**src/rtl/clk_ctrl_sequencer_pkg.sv**
```systemverilog
// Shared types and command-word field layout for the clock-divider control sequencer.
// Opcode values match the host command protocol; arguments occupy the low 24 bits.
package clk_ctrl_pkg;

    localparam int OPCODE_MSB = 31;
    localparam int OPCODE_LSB = 24;
    localparam int ARG_WIDTH  = 24;

    typedef enum logic [7:0] {
        OP_SET_DIV    = 8'h01,
        OP_SET_MODE   = 8'h02,
        OP_ENABLE     = 8'h03,
        OP_PULSE      = 8'h04,
        OP_PULSE_WAIT = 8'h05,
        OP_STOP       = 8'h06,
        OP_CLR_ERR    = 8'h07
    } opcode_t;

    typedef enum logic {
        IDLE = 1'b0,
        WAIT = 1'b1
    } state_t;

    // Divide ratios below 2 cannot be produced by the downstream divider.
    localparam logic [ARG_WIDTH-1:0] MIN_DIVIDER = 24'd2;

    function automatic logic [ARG_WIDTH-1:0] clamp_divider(input logic [ARG_WIDTH-1:0] arg);
        return (arg < MIN_DIVIDER) ? MIN_DIVIDER : arg;
    endfunction

endpackage

```
**src/rtl/clk_ctrl_sequencer_if.sv**
```systemverilog
// Host command path into the sequencer: a 32-bit command word with valid/ready handshake.
interface clk_ctrl_sequencer_if;

    logic        cmd_valid;
    logic [31:0] cmd_data;
    logic        cmd_ready;

    modport master (
        output cmd_valid,
        output cmd_data,
        input  cmd_ready
    );

    modport slave (
        input  cmd_valid,
        input  cmd_data,
        output cmd_ready
    );

endinterface

```
**src/rtl/clk_ctrl_sequencer_pulse_shadow.sv**
```systemverilog
// Cycle-exact copy of the divider stage's pulse counter, driven by the same control
// signals the divider sees, so the sequencer knows how many clocks are still owed.
module pulse_shadow #(
    parameter int PULSE_CONTROL_BITS = 32
) (
    input  logic                          clk,
    input  logic                          rst_n,
    input  logic                          out_enable,
    input  logic                          write_pulse,
    input  logic [PULSE_CONTROL_BITS-1:0] pulse,
    output logic [PULSE_CONTROL_BITS-1:0] count
);

    logic [PULSE_CONTROL_BITS-1:0] count_q;
    logic [PULSE_CONTROL_BITS-1:0] count_d;

    // A load in the same cycle as a countdown step wins, exactly as downstream.
    always_comb begin
        count_d = count_q;
        if (out_enable && (count_q != '0)) begin
            count_d = count_q - 1'b1;
        end
        if (write_pulse) begin
            count_d = pulse;
        end
    end

    always_ff @(posedge clk) begin
        if (!rst_n) begin
            count_q <= '0;
        end else begin
            count_q <= count_d;
        end
    end

    assign count = count_q;

endmodule

```
**src/rtl/clk_ctrl_sequencer.sv**
```systemverilog
// Decodes host commands into the clock divider's control inputs and, for PULSE_WAIT,
// stalls the command path until the shadow counter shows every requested clock delivered.
module clk_ctrl_sequencer
    import clk_ctrl_pkg::*;
#(
    parameter int COUNTER_BITS       = 32,
    parameter int PULSE_CONTROL_BITS = 32,
    parameter int DEFAULT_DIVIDER    = 2
) (
    input  logic                          clk,
    input  logic                          rst_n,
    clk_ctrl_sequencer_if.slave           cmd,
    output logic [COUNTER_BITS-1:0]       divider,
    output logic                          option,
    output logic                          out_enable,
    output logic [PULSE_CONTROL_BITS-1:0] pulse,
    output logic                          write_pulse,
    output logic [PULSE_CONTROL_BITS-1:0] pulses_left,
    output logic                          busy,
    output logic                          done,
    output logic                          err
);

    state_t                        state_q, state_d;
    logic [COUNTER_BITS-1:0]       divider_q, divider_d;
    logic                          option_q, option_d;
    logic                          out_enable_q, out_enable_d;
    logic [PULSE_CONTROL_BITS-1:0] pulse_q, pulse_d;
    logic                          write_pulse_q, write_pulse_d;
    logic                          done_q, done_d;
    logic                          err_q, err_d;

    logic [PULSE_CONTROL_BITS-1:0] shadow_count;
    logic                          cmd_accept;
    logic [7:0]                    cmd_opcode;
    logic [ARG_WIDTH-1:0]          cmd_arg;
    logic                          shadow_drained;

    assign cmd_opcode = cmd.cmd_data[OPCODE_MSB:OPCODE_LSB];
    assign cmd_arg    = cmd.cmd_data[ARG_WIDTH-1:0];
    assign cmd_accept = cmd.cmd_valid && (state_q == IDLE);

    // While the load strobe is still out, the shadow holds the stale count, so it
    // cannot be trusted as "drained" until the strobe has gone.
    assign shadow_drained = !write_pulse_q && (shadow_count == '0);

    always_comb begin
        state_d       = state_q;
        divider_d     = divider_q;
        option_d      = option_q;
        out_enable_d  = out_enable_q;
        pulse_d       = pulse_q;
        write_pulse_d = 1'b0;
        done_d        = 1'b0;
        err_d         = err_q;

        case (state_q)
            IDLE: begin
                if (cmd_accept) begin
                    case (cmd_opcode)
                        OP_SET_DIV: begin
                            divider_d = COUNTER_BITS'(clamp_divider(cmd_arg));
                        end
                        OP_SET_MODE: begin
                            option_d = cmd_arg[0];
                        end
                        OP_ENABLE: begin
                            out_enable_d = cmd_arg[0];
                        end
                        OP_PULSE: begin
                            pulse_d       = PULSE_CONTROL_BITS'(cmd_arg);
                            write_pulse_d = 1'b1;
                        end
                        OP_PULSE_WAIT: begin
                            pulse_d       = PULSE_CONTROL_BITS'(cmd_arg);
                            write_pulse_d = 1'b1;
                            // With the divider disabled the count never drains, so refuse to wait.
                            if (!out_enable_q) begin
                                err_d = 1'b1;
                            end else if (cmd_arg == '0) begin
                                done_d = 1'b1;
                            end else begin
                                state_d = WAIT;
                            end
                        end
                        OP_STOP: begin
                            out_enable_d  = 1'b0;
                            pulse_d       = '0;
                            write_pulse_d = 1'b1;
                        end
                        OP_CLR_ERR: begin
                            err_d = 1'b0;
                        end
                        default: begin
                            err_d = 1'b1;
                        end
                    endcase
                end
            end
            WAIT: begin
                if (shadow_drained) begin
                    state_d = IDLE;
                    done_d  = 1'b1;
                end
            end
            default: begin
                state_d = IDLE;
            end
        endcase
    end

    always_ff @(posedge clk) begin
        if (!rst_n) begin
            state_q       <= IDLE;
            divider_q     <= COUNTER_BITS'(DEFAULT_DIVIDER);
            option_q      <= 1'b0;
            out_enable_q  <= 1'b0;
            pulse_q       <= '0;
            write_pulse_q <= 1'b0;
            done_q        <= 1'b0;
            err_q         <= 1'b0;
        end else begin
            state_q       <= state_d;
            divider_q     <= divider_d;
            option_q      <= option_d;
            out_enable_q  <= out_enable_d;
            pulse_q       <= pulse_d;
            write_pulse_q <= write_pulse_d;
            done_q        <= done_d;
            err_q         <= err_d;
        end
    end

    pulse_shadow #(
        .PULSE_CONTROL_BITS (PULSE_CONTROL_BITS)
    ) u_pulse_shadow (
        .clk         (clk),
        .rst_n       (rst_n),
        .out_enable  (out_enable_q),
        .write_pulse (write_pulse_q),
        .pulse       (pulse_q),
        .count       (shadow_count)
    );

    assign cmd.cmd_ready = (state_q == IDLE);
    assign busy          = (state_q == WAIT);
    assign divider       = divider_q;
    assign option        = option_q;
    assign out_enable    = out_enable_q;
    assign pulse         = pulse_q;
    assign write_pulse   = write_pulse_q;
    assign pulses_left   = shadow_count;
    assign done          = done_q;
    assign err           = err_q;

endmodule

```
**src/flat_wrapper.sv**
```systemverilog
// flat-port wrapper written by rule: the top's interface ports become plain ports
module clk_ctrl_sequencer_flat import clk_ctrl_pkg::*;
#(
    parameter int COUNTER_BITS       = 32,
    parameter int PULSE_CONTROL_BITS = 32,
    parameter int DEFAULT_DIVIDER    = 2
)
  (clk, rst_n, divider, option, out_enable, pulse, write_pulse, pulses_left, busy, done, err, cmd_cmd_valid, cmd_cmd_data, cmd_cmd_ready);
  clk_ctrl_sequencer_if cmd_i ();
  input  logic clk;
  input  logic rst_n;
  output logic [COUNTER_BITS-1:0] divider;
  output logic option;
  output logic out_enable;
  output logic [PULSE_CONTROL_BITS-1:0] pulse;
  output logic write_pulse;
  output logic [PULSE_CONTROL_BITS-1:0] pulses_left;
  output logic busy;
  output logic done;
  output logic err;
  input wire logic [$bits(cmd_i.cmd_valid)-1:0] cmd_cmd_valid;
  input wire logic [$bits(cmd_i.cmd_data)-1:0] cmd_cmd_data;
  output wire logic [$bits(cmd_i.cmd_ready)-1:0] cmd_cmd_ready;
  assign cmd_i.cmd_valid = cmd_cmd_valid;
  assign cmd_i.cmd_data = cmd_cmd_data;
  assign cmd_cmd_ready = cmd_i.cmd_ready;
  clk_ctrl_sequencer #(.COUNTER_BITS(COUNTER_BITS), .PULSE_CONTROL_BITS(PULSE_CONTROL_BITS), .DEFAULT_DIVIDER(DEFAULT_DIVIDER)) u_core (.clk(clk), .rst_n(rst_n), .cmd(cmd_i), .divider(divider), .option(option), .out_enable(out_enable), .pulse(pulse), .write_pulse(write_pulse), .pulses_left(pulses_left), .busy(busy), .done(done), .err(err));
endmodule
```
**config.mk**
```make
export PLATFORM = asap7
export DESIGN_NAME = clk_ctrl_sequencer_flat
export DESIGN_NICKNAME = d
export VERILOG_FILES = /design/src/rtl/clk_ctrl_sequencer_pkg.sv /design/src/rtl/clk_ctrl_sequencer_if.sv /design/src/rtl/clk_ctrl_sequencer_pulse_shadow.sv /design/src/rtl/clk_ctrl_sequencer.sv /design/src/flat_wrapper.sv
export SDC_FILE = /design/constraint.sdc
export NUM_CORES = 1
export LEC_CHECK = 0
export ABC_AREA = 0
export BUFFER_PORTS_ARGS = -buffer_cell BUFx2_ASAP7_75t_R
export CAP_MARGIN = 5
export CORE_MARGIN = 3
export CORE_UTILIZATION = 55
export CORNER = TC
export DETAILED_ROUTE_END_ITERATION = 8
export HOLD_SLACK_MARGIN = 5.0
export PLACE_DENSITY = 0.89
export SLEW_MARGIN = 20
export SYNTH_ARGS = -nofsm -noshare
export SYNTH_HDL_FRONTEND = slang
export SYNTH_SLANG_ARGS = --single-unit
```
**constraint.sdc**
```tcl
# times in ps, capacitances in fF
create_clock -name clk -period 320 [get_ports clk]
set_clock_uncertainty 5 [all_clocks]
set_input_delay 64 -clock clk [delete_from_list [all_inputs] [get_ports clk]]
set_output_delay 64 -clock clk [all_outputs]
set_load 2 [all_outputs]
```
### Word level (Yosys, flattened, before mapping)

Index checks and enable logic that the tools add are counted.

* bits of input ports: 35
* word-level logic and storage cells: 62
* register bits after elaboration: 94
* output and inout bits: 103

* mux-type cells: 20
* equality and inequality tests: 8
* $lt $le $gt $ge: 1
* reductions and logical operators: 19
* $add $sub $neg: 1
* bitwise gates (word level): 4

Operator list (count)
* two-way mux 32 bit: 2
* one-hot mux 32 bit (2 select lines): 1
* equality test 8 x 3 -> 1 bit, second input constant: 4
* zero test 32 bit: 1
* nonzero test 32 bit: 1
* subtractor 32 x 1 -> 32 bit, second input constant: 1
* zero test 24 bit: 1
* < comparator 24 x 2 -> 1 bit, second input constant: 1
* two-way mux 24 bit: 1
* equality test 8 x 2 -> 1 bit, second input constant: 2
* two-way mux 1 bit: 12
* AND reduction 3 bit: 4
* equality test 8 x 1 -> 1 bit, second input constant: 1
* one-hot mux 1 bit (2 select lines): 3
* nonzero test 2 bit: 3
* OR reduction 3 bit: 2
* OR reduction 5 bit: 1
* NOT 1 bit: 4
* AND reduction 4 bit: 1
* logical AND 1 bit: 3
* one-hot mux 1 bit (3 select lines): 1
* inequality test 2 bit, second input constant: 1
* OR reduction 2 bit: 1
* zero test 1 bit: 1

### Depth between registers and ports, before layout

Gate-level depths: netlist of run 1.

* word-level depth: 6
* mapped depth: 8
* gate-level depth less buffers: 5

### Cells and area by module

A second synthesis of run 1 with hierarchy kept.

* cells, all modules: 616
* area, all modules: 75.991 sq um

By module, submodules not included
* clk_ctrl_sequencer: area an instance 38.156 sq um, times used 1, seq. area each 15.746 sq um, cells an instance 318
* pulse_shadow: area an instance 37.835 sq um, times used 1, seq. area each 9.331 sq um, cells an instance 298

### Worst setup path before layout of run 1

OpenSTA, ideal clock, no wires.

* path type: input to register
* from: input cmd_cmd_data[27]
* to: register u_core.pulse_q[10], in the netlist u_core.pulse[10]
* library setup time: 17.9 ps
* buffers on the path: 2
* setup slack: 12.6 ps
* stages on the path: 7
* data arrival time: 284.5 ps
* data required time: 297.1 ps
* cell sequence: OR5x1 INVx1 AND5x1 BUFx3 BUFx2 AND3x1 OA21x2

* cells in the longest elaborated chain, start to end: 4
* elaborated cells between the ends (all ways): 7
* classes of those cells: eq/ne (3); mux (1); reduce/logical (3)

Ends and longest elaborated chain
* start: declaration: line flat_wrapper.sv:22 `input wire logic [$bits(cmd_i.cmd_data)-1:0] cmd_cmd_data;`
* equality test 8 x 3 -> 1 bit: line clk_ctrl_sequencer.sv:60 `case (cmd_opcode)`
* OR reduction 2 bit (no source line)
* nonzero test 2 bit (no source line)
* AND reduction 3 bit (no source line)
* end signal: assignment: line clk_ctrl_sequencer.sv:127 `pulse_q <= pulse_d;`
* end: declaration: line clk_ctrl_sequencer.sv:28 `logic [PULSE_CONTROL_BITS-1:0] pulse_q, pulse_d;`

Several ways; a longest one is shown, not always the timed one. The select of a mux whose other input is x is not followed.
A chain may end at the register's enable or synchronous reset.

### Worst setup path in the final report of run 1

* from: register u_core.u_pulse_shadow.count_q[14], in the netlist u_core.u_pulse_shadow.count[14]
* to: register u_core.u_pulse_shadow.count_q[6], in the netlist u_core.u_pulse_shadow.count[6]

* cells in the longest elaborated chain, start to end: 3

Ends and longest elaborated chain
* start: declaration: line clk_ctrl_sequencer_pulse_shadow.sv:14 `logic [PULSE_CONTROL_BITS-1:0] count_q;`
* start signal: assignment: line clk_ctrl_sequencer_pulse_shadow.sv:32 `count_q <= count_d;`
* nonzero test 32 bit: line clk_ctrl_sequencer_pulse_shadow.sv:20 `if (out_enable && (count_q != '0)) begin`
* logical AND 1 bit: line clk_ctrl_sequencer_pulse_shadow.sv:20
* nonzero test 2 bit (no source line)

Every way passes these cells.

==> run_results.csv, run 1 <==
group,metric,value,unit
status,status,"finished clean",
finish,final-seq-area,25.1,um^2
cts,insertion_delay,67,ps
finish,n_antenna_cell,0,
finish,fin_util,67.1,%
die,die_area,301,um^2
synthesis,synth_cell_types,37,
timing,finalMaxSlewViolations,0,
finish,multi_input_area,37.1,um^2
grt,gr-total-overflow,0,
worst_setup_path,critPathMaxFanout,17,
timing,hold_viol,0,
timing,finalSetupViolations,0,
timing,worstMarginPinSlew,93.3,ps
grt,grt_pass1_wl,3040,um
detailed_routing,top_layer,"M5",
worst_setup_path,crit_required,379,ps
grt,grt_pass1_vias,5651,
die,core_area,125,um^2
timing,layout_min_cycle_time,315,ps
detailed_routing,drt_iter0_drc,197,
worst_setup_path,regToRegSetupSlack,5,ps
detailed_routing,wire_per_inst,2.53,um
worst_setup_path,reg2reg_depth,6,
timing,finalCritPeriodShare,98.4,%
worst_setup_path,r2r-start,"u_core.u_pulse_shadow.count[14]",
worst_setup_path,cp-start-kind,"flip-flop",
finish,layout_commonest_cell,"BUFx2",
detailed_routing,vias_per_cell,7.41,
pwr,power.density,6500,nW/um^2
detailed_routing,firstDrtPassIters,4,
die,start_util,56.7,%
flow_run,maxCapViolations,0,
detailed_routing,route.m4.wl,378,um
finish,stdcell_count,809,
detailed_routing,wl_m2,636,um
placement,hpwl,1640,um
die,fp.dieH,17.3,um
grt,grt_max_degree,37,
finish,final_cell_mix,"BUFx2 (123), INVx1 (93), DFFHQNx1 (86), AND3x1 (50), NAND2x1 (43)",
synthesis,postSynthAreaPerCell,0.120,um^2
finish,areaGrowthSynthToFinish,18.4,%
worst_setup_path,crit_type,"reg2reg",
finish,drive_gt1_share,38.5,%
cts,ctsRootBufferMaster,"BUFx4",
pwr,max-vdd-ir-drop,6350,uV
detailed_routing,ant_nets,0,
worst_setup_path,startpoint,"u_core.u_pulse_shadow.count[14]",
placement,place.gp.congestion,0.596,
detailed_routing,drc,0,
cts,cts_buffers,9,
timing,slew_headroom,70.8,%
cts,postCtsHoldBufs,0,
cts,clockBufferDepth,2,
synthesis,ys_warn_count,1,
cts,h-tree-depth,3,
pwr,p_leak,0.0952,uW
placement,port_buffers,121,
die,io_pins,138,
worst_setup_path,r2r-end,"u_core.u_pulse_shadow.count[6]",
hold_path,worstHoldPathType,"in2reg",
worst_setup_path,endpoint,"u_core.u_pulse_shadow.count[6]",
grt,grt_util_all_layers,7.91,%
timing,whs,18.9,ps
die,row_count,41,
timing,rsz0062_at_grt,"false",
detailed_routing,routed_wl,2050,um
cts,clk_pin_slew,27,ps
finish,nets,757,
cts,cts_tree,"built",
placement,dp_cells,792,
cts,cts_sinks,86,
synthesis,synth_cells,590,
finish,fillers,661,
detailed_routing,vias,5997,
worst_setup_path,crit_arrival,374,ps
synthesis,synth_seq_cells,86,
detailed_routing,m3_length,926,um
die,die_w,17.3,um
timing,fmax,3.18,GHz
synthesis,netlist_area,70.8,um^2
synthesis,seq_area_frac_synth,35.4,%
worst_setup_path,crit_path_end_kind,"flip-flop",
==> worst min path at each step <==
stage,startpoint,endpoint,slack (ps),depth (start not counted)
2_1_floorplan,u_core.err,u_core.err,59,2
4_1_cts,cmd_cmd_data[24],u_core.write_pulse,16,2
5_1_grt,cmd_cmd_data[24],u_core.write_pulse,16,2
3_5_place_dp,u_core.err,u_core.err,61,2
6_report,cmd_cmd_data[24],u_core.write_pulse,19,2
3_3_place_gp,u_core.err,u_core.err,61,2
==> cell families after synthesis <==
group                     Yosys count  share of synthesized area [%]
and+or+nand+nor                   218                           29.6
DFF                                86                           35.4
AOI/OAI and AO/OA                 135                           22.6
xor gates and xnor gates            1                          0.226
other                               1                         0.0618
buffers and inverters             149                           12.1
==> state kept, by name, indices dropped and copies added, names as in the netlist <==
register and count:
u_core.u_pulse_shadow.count 32, u_core.divider 24, u_core.pulse 24, u_core.busy 1, u_core.done 1, u_core.err 1, u_core.option 1, u_core.out_enable 1
u_core.write_pulse 1
==> per-layer routing <==
| layer | track usage, % | up-vias |
|---|---|---|
| M1 | - | 2287 |
| M2 | 15.2 | 3127 |
| M3 | 15.1 | 502 |
| M4 | 5.97 | 81 |
| M5 | 2.69 | 0 |
| M6 | 0 | 0 |
| M7 | 0 | - |
==> critical path, cell delays in order, from the launching register on <==
cell      delay [ps]
DFFHQNx1          74
AND5x1            53
AND5x2            44
AO31x2            52
BUFx3             37
OAI21x1           10
OA211x2           35
==> report_power, final <==
group	internal, uW	switching [uW]
logic	10.2	19.8
clock network	83.9	114
registers	317	0.582
total	411	135
==> synthesized netlist by cell type (all sizes together) <==
cell    number  area, um^2
AO21        14        1.22
XNOR2        1       0.160
AOI221       2       0.408
AOI211       6        1.05
DFFHQN      86        25.1
AO22         1       0.131
AND4        33        3.37
OA33         1       0.146
OR4          6       0.612
AND5        10        1.52
AO32         8       0.933
AND3        50        4.37
TIELO        1      0.0437
OA31         2       0.437
BUF         55        4.45
OAI22        2       0.292
AO31         1       0.233
OR3         18        1.57
NOR3         2       0.321
OAI21        5       0.583
OR5          6       0.700
OA21        41        4.18
AOI22        2       0.292
NAND2       44        3.91
NAND3        4       0.642
AND2        15        1.31
OA221        2       0.467
NOR2        30        2.62
INV         94        4.11
OA211       36        4.20
AOI21       10        1.17
AO221        2       0.292
==> metrics by stage <==
step / instance area, um^2 / total power [uW] / TNS [ps] / worst slack [ps]
4_1_cts: 83.7 / 545 / 0 / 1.25
2_1_floorplan: 71.5 / 351 / 0 / 12.6
6_report: 83.8 / 545 / 0 / 5.18
3_5_place_dp: 81.9 / 360 / -6.42 / -2.58
3_3_place_gp: 81.9 / 360 / 0 / 3.47
5_1_grt: 83.8 / 556 / 0 / 1.62
==> what timing repair did <==
action	in CTS	in global routing
endpoints found under the setup margin	1	1
pin swaps	0	0
setup buffers	0	0
gates resized for setup	4	1
cloned	0	1
endpoints found under the hold margin	0	0
==> area by class of cell <==
class,count,area share (%)
multi-input combinational,354,44.3
sequential,86,29.9
timing repair buffer,161,15.1
inverter,94,4.92
tap,82,2.85
clock buffer,13,1.70
tie,16,0.835
clock inverter,3,0.365
No activity file was read; power rests on OpenSTA's default activity.
==> run 2: changes to the inputs <==
Clock period 320 ps to 300 ps, I/O delays scaled along.
==> run 2 against run 1 <==
Compared with the run above:
- clock power rose by 21%
- worst hold slack lost 6.3 ps
- global-route usage grew 0.15 points
- register-to-register slack improved by 2 ps
- fmax rose by 7.5%
- non-clock buffer count up 25
==> run_results.csv, run 2 (synthesis gave the netlist of run 1 again) <==
group,metric,value,unit
status,status,"finished clean",
timing,rsz0062_at_grt,"false",
worst_setup_path,critPathMaxStageDelay,70,ps
detailed_routing,ant_nets,0,
cts,insertion_delay,67,ps
timing,worstMarginPinSlew,95.0,ps
timing,whs,12.6,ps
worst_setup_path,regToRegSetupSlack,7,ps
worst_setup_path,crit_arrival,352,ps
placement,pre_cts_ws,-7.59,ps
die,core_area,125,um^2
finish,drive_gt1_share,40.7,%
detailed_routing,m3_length,990,um
grt,grt_pass1_vias,5700,
worst_setup_path,crit_slowest_cell,"DFFHQNx1",
placement,port_buffers,121,
finish,fin_area,87.3,um^2
grt,grt_pass1_wl,3110,um
worst_setup_path,timing.critical_path.buf_inv,1,
placement,hpwl,1640,um
detailed_routing,firstDrtPassIters,4,
pwr,p_leak,0.103,uW
cts,cts_sinks,86,
timing,hold_viol,0,
finish,largest_reg_flops,32,
worst_setup_path,cpMostUsedCell,"AND5x2",
detailed_routing,wl_m2,610,um
detailed_routing,route.m4.wl,390,um
timing,finalSetupViolations,0,
timing,fin_ws,7.10,ps
cts,postCtsHoldBufs,0,
worst_setup_path,crit_required,359,ps
die,start_util,56.7,%
grt,grt_max_degree,36,
die,die_w,17.3,um
flow_run,maxCapViolations,0,
cts,cts_buffers,9,
pwr,max-vdd-ir-drop,5040,uV
cts,ctsRootBufferMaster,"BUFx4",
cts,clk_pin_slew,29,ps
worst_setup_path,r2r-start,"u_core.u_pulse_shadow.count[3]",
worst_setup_path,cp-start-kind,"flip-flop",
grt,grt_util_all_layers,8.06,%
pwr,power.density,6990,nW/um^2
timing,finalMaxSlewViolations,0,
finish,final_cell_mix,"BUFx2 (120), INVx1 (93), DFFHQNx1 (86), BUFx3 (53), AND3x1 (50)",
detailed_routing,vias,6195,
worst_setup_path,reg2reg_depth,6,
finish,layout_commonest_cell,"BUFx2",
worst_setup_path,r2r-end,"u_core.u_pulse_shadow.count[6]",
placement,place.gp.congestion,0.598,
die,fp.dieH,17.3,um
worst_setup_path,crit_path_end_kind,"flip-flop",
hold_path,worstHoldStart,"cmd_cmd_data[24]",
finish,fin_util,69.9,%
finish,n_antenna_cell,0,
detailed_routing,routed_wl,2080,um
finish,nets,782,
cts,h-tree-depth,3,
die,row_count,41,
worst_setup_path,worst_path_dominant_cell_family,"simple AND/OR/NAND/NOR gates",
cts,cts_tree,"built",
placement,placed_area,83.4,um^2
worst_setup_path,crit_type,"reg2reg",
timing,slew_headroom,70.3,%
finish,stdcell_count,834,
placement,dp_cells,806,
timing,layout_min_cycle_time,293,ps
die,die_area,301,um^2
worst_setup_path,critPathMaxFanout,13,
hold_path,whs_path_depth,2,
worst_setup_path,cp_cell_sequence,"AND5x2 -> AND5x2 -> AO31x2 -> BUFx3 -> OAI21x1 -> OA211x2",
grt,gr-total-overflow,0,
detailed_routing,vias_per_cell,7.43,
hold_path,hold_end,"u_core.write_pulse",
hold_path,worstHoldPathType,"in2reg",
detailed_routing,drt_iter0_drc,205,
cts,clockBufferDepth,2,
die,io_pins,138,
detailed_routing,drc,0,
timing,fmax,3.41,GHz
finish,areaGrowthSynthToFinish,23.3,%
timing,finalCritPeriodShare,97.6,%
detailed_routing,wire_per_inst,2.49,um
[run 2: cell count changes in the layout (fill, tap and decap cells not counted), sizes merged]
cell / change
INV: -2
CKINVDC: +2
BUF: +25
[run 2: layout make-up]
| type | instances | area, um^2 |
|---|---|---|
| well taps | 82 | 2.39 |
| flip-flops and latches | 86 | 25.1 |
| tie cells | 16 | 0.700 |
| multi-input cells | 354 | 37.2 |
| fillers | 605 | 37.6 |
| inverters | 94 | 4.13 |
| repair buffers | 186 | 15.4 |
| clock buffers | 13 | 1.71 |
| clock inverters | 3 | 0.758 |
[run 2: worst reg2reg max path, delay by kind of cell (launching register included)]
| family | cells | stage delay, ps |
|---|---|---|
| compound gates | 3 | 89 |
| buf+inv | 1 | 35 |
| simple gates | 2 | 90 |
| flops | 1 | 70 |
[run 2: worst max path at each step]
| stage | from | endpoint | slack (ps) | depth (start not counted) |
|---|---|---|---|---|
| 2_1_floorplan | u_core.u_pulse_shadow.count[6] | u_core.u_pulse_shadow.count[27] | -2 | 6 |
| 3_3_place_gp | cmd_cmd_data[27] | u_core.done | -4 | 7 |
| 3_5_place_dp | cmd_cmd_data[27] | u_core.pulse[21] | -8 | 7 |
| 4_1_cts | u_core.write_pulse | write_pulse | 0.7 | 4 |
| 5_1_grt | u_core.u_pulse_shadow.count[5] | u_core.u_pulse_shadow.count[8] | 1 | 6 |
| 6_report | u_core.u_pulse_shadow.count[3] | u_core.u_pulse_shadow.count[6] | 7 | 6 |
[run 2: metrics by stage]
stage / TNS, ps / power (uW)
4_1_cts: 0 / 610
2_1_floorplan: -1.61 / 374
3_3_place_gp: -11.3 / 384
6_report: 0 / 610
5_1_grt: 0 / 622
3_5_place_dp: -123 / 385
[run 2: power by group]
part	internal (uW)	leakage (uW)	switching [uW]
combinational	11.2	0.0814	21.2
clock	113	0.00264	127
sequential	338	0.0188	0.602
total	461	0.103	149
[run 2: routing by layer]
layer  global-route usage (%)  vias up  share of wire [%]
M1                          -     2337                  -
M2                       15.1     3234                 29
M5                       2.04        0                4.3
M4                       5.81       94                 19
M6                          0        0                  0
M3                       16.3      530                 48
M7                          0        -                  0
[run 2: what timing repair did]
item,4_1_cts,5_1_grt
resized for setup,4,4
setup buffers,4,6
pin swaps,0,0
gates cloned,2,0
setup endpoints to repair,2,11
==> run 3: changes to the inputs <==
Settings changed: CORE_ASPECT_RATIO from default to 0.5.
==> run 3 against run 2 <==
Compared with the run above:
- clock-buffer cell count is the same
- die area up 2.7%
- worst setup slack worse by 2.7 ps
- sequential cell count is the same
- clock power up 11%
- final cell count shrank 3.7%
- fmax is 0.92% lower
- combinational power is 2% higher
- via count down 1.8%
- global-route usage fell by 0.35 points
- critical path type unchanged
- critical endpoint is now u_core.u_pulse_shadow.count[0]
- largest power group unchanged
- highest routed layer is now M6
==> run_results.csv, run 3 (synthesis gave the netlist of run 1 again) <==
group,metric,value,unit
timing,slew_headroom,68.2,%
cts,clockBufferDepth,2,
timing,setup-tns-final,0,ps
finish,final_cell_mix,"BUFx2 (123), INVx1 (93), DFFHQNx1 (86), AND3x1 (50), BUFx3 (47)",
worst_setup_path,crit_required,358,ps
timing,worstMarginPinSlew,102,ps
worst_setup_path,r2r-end,"u_core.u_pulse_shadow.count[0]",
cts,ctsRootBufferMaster,"BUFx4",
worst_setup_path,regToRegSetupSlack,4,ps
detailed_routing,drc,0,
die,io_pins,138,
status,status,"finished clean",
detailed_routing,drt_iter0_drc,196,
grt,grt_util_all_layers,7.71,%
hold_path,worstHoldPathType,"in2reg",
worst_setup_path,reg2reg_depth,8,
pwr,p_int,488,uW
pwr,switchingPower,149,uW
grt,grt_pass1_vias,5528,
finish,nets,777,
placement,hpwl,1640,um
timing,rsz0062_at_grt,"true",
detailed_routing,vias,6081,
pwr,p_leak,0.102,uW
finish,layout_commonest_cell,"BUFx2",
pwr,power,637,uW
timing,layout_min_cycle_time,296,ps
die,row_count,28,
timing,fmax,3.38,GHz
die,fp.dieH,14.0,um
cts,cts_tree,"built",
timing,hold_viol,0,
finish,n_antenna_cell,0,
detailed_routing,firstDrtPassIters,4,
finish,largest_reg_flops,32,
detailed_routing,ant_nets,0,
placement,placed_area,82.9,um^2
worst_setup_path,crit_path_end_kind,"flip-flop",
hold_path,worstHoldStart,"cmd_cmd_data[24]",
die,die_w,22.0,um
finish,fin_area,86.0,um^2
die,die_area,309,um^2
worst_setup_path,endpoint,"u_core.u_pulse_shadow.count[0]",
detailed_routing,vias_per_cell,7.57,
timing,whs,13.4,ps
die,start_util,58.6,%
placement,place.gp.congestion,0.558,
worst_setup_path,critPathMaxFanout,8,
cts,h-tree-depth,3,
timing,finalMaxSlewViolations,0,
grt,grt_pass1_wl,3020,um
placement,port_buffers,121,
grt,grt_max_degree,35,
flow_run,maxCapViolations,0,
cts,insertion_delay,66,ps
cts,postCtsHoldBufs,0,
cts,cts_buffers,9,
detailed_routing,wire_per_inst,2.54,um
cts,clk_pin_slew,27,ps
pwr,comb_power_share,5.2,%
die,core_area,121,um^2
pwr,max-vdd-ir-drop,2980,uV
grt,gr-total-overflow,0,
pwr,sw_frac_of_total,23.4,%
finish,areaGrowthSynthToFinish,21.4,%
timing,finalSetupViolations,0,
cts,cts_sinks,86,
worst_setup_path,r2r-start,"u_core.write_pulse",
pwr,seqPwrFrac,53.1,%
worst_setup_path,crit_arrival,354,ps
pwr,power.density,7410,nW/um^2
worst_setup_path,crit_type,"reg2reg",
detailed_routing,routed_wl,2040,um
timing,finalCritPeriodShare,98.5,%
pwr,pwr-share-clk,41.7,%
worst_setup_path,cp-start-kind,"flip-flop",
finish,drive_gt1_share,40.3,%
worst_setup_path,startpoint,"u_core.write_pulse",
## run 3: cell count changes in the layout (fill, tap and decap cells not counted), moves of 2 or more
cell,previous run,this run
BUFx2,120,123
BUFx6f,7,10
INVx5,0,2
BUFx4,11,9
BUFx3,53,47
BUFx4f,4,2
## run 3: per-layer routing
layer / vias to the layer above / part of all wire (%) / wire [um] / track usage (%)
M1: 2327 / - / - / -
M2: 3096 / 31 / 622 / 15.3
M3: 547 / 44 / 903 / 14.6
M4: 109 / 19 / 380 / 4.83
M5: 2 / 6.4 / 131 / 2.90
M6: 0 / 0.049 / 1 / 0
M7: - / 0 / 0 / 0
## run 3: worst min-delay path by stage
stage / end / slack [ps] / cells after the start
6_report: u_core.write_pulse / 13 / 2
5_1_grt: u_core.done / 13 / 3
4_1_cts: u_core.write_pulse / 13 / 2
3_5_place_dp: u_core.err / 62 / 2
3_3_place_gp: u_core.err / 60 / 2
2_1_floorplan: u_core.write_pulse / 58 / 1
## run 3: power groups by stage
stage          Sequential, uW  Combinational, uW  Clock, uW
2_1_floorplan             353               20.8          0
3_3_place_gp              353               31.9          0
3_5_place_dp              353               32.1          0
4_1_cts                   338               32.2        266
5_1_grt                   338               34.9        275
6_report                  338               33.1        266
## run 3: final cells by class
type                            count  area (um^2)
Clock buffer                       13         2.03
Clock inverter                      3        0.525
Fill cell                         603         34.8
Inverter                           94         4.13
Multi-Input combinational cell    354         37.2
Sequential cell                    86         25.1
Tap cell                           56         1.63
Tie cell                           16        0.700
Timing Repair Buffer              181         14.7
## run 3: critical path, stage by stage, from the launching register on
cell and delay [ps]:
DFFHQNx1 62, BUFx3 24, BUFx3 19, AND2x2 23, NAND3x1 13, OR4x2 59
BUFx6f 27, AND2x2 25, OA211x2 33
## run 3: what timing repair did
item | CTS | global route
pin swaps | 0 | 1
resized for setup | 4 | 3
endpoints found under the setup margin | 1 | 3
setup buffers | 2 | 1
gates cloned | 2 | 0
hold endpoints to repair | 0 | 0
## run 3: through the flow
step	setup slack (ps)	util (%)	cells
6_report	4.37	71.2	803
5_1_grt	-0.0282	71.2	803
4_1_cts	1.06	71.0	802
3_5_place_dp	-10.1	68.6	782
3_3_place_gp	-7.13	68.6	782
2_1_floorplan	-1.61	-	605
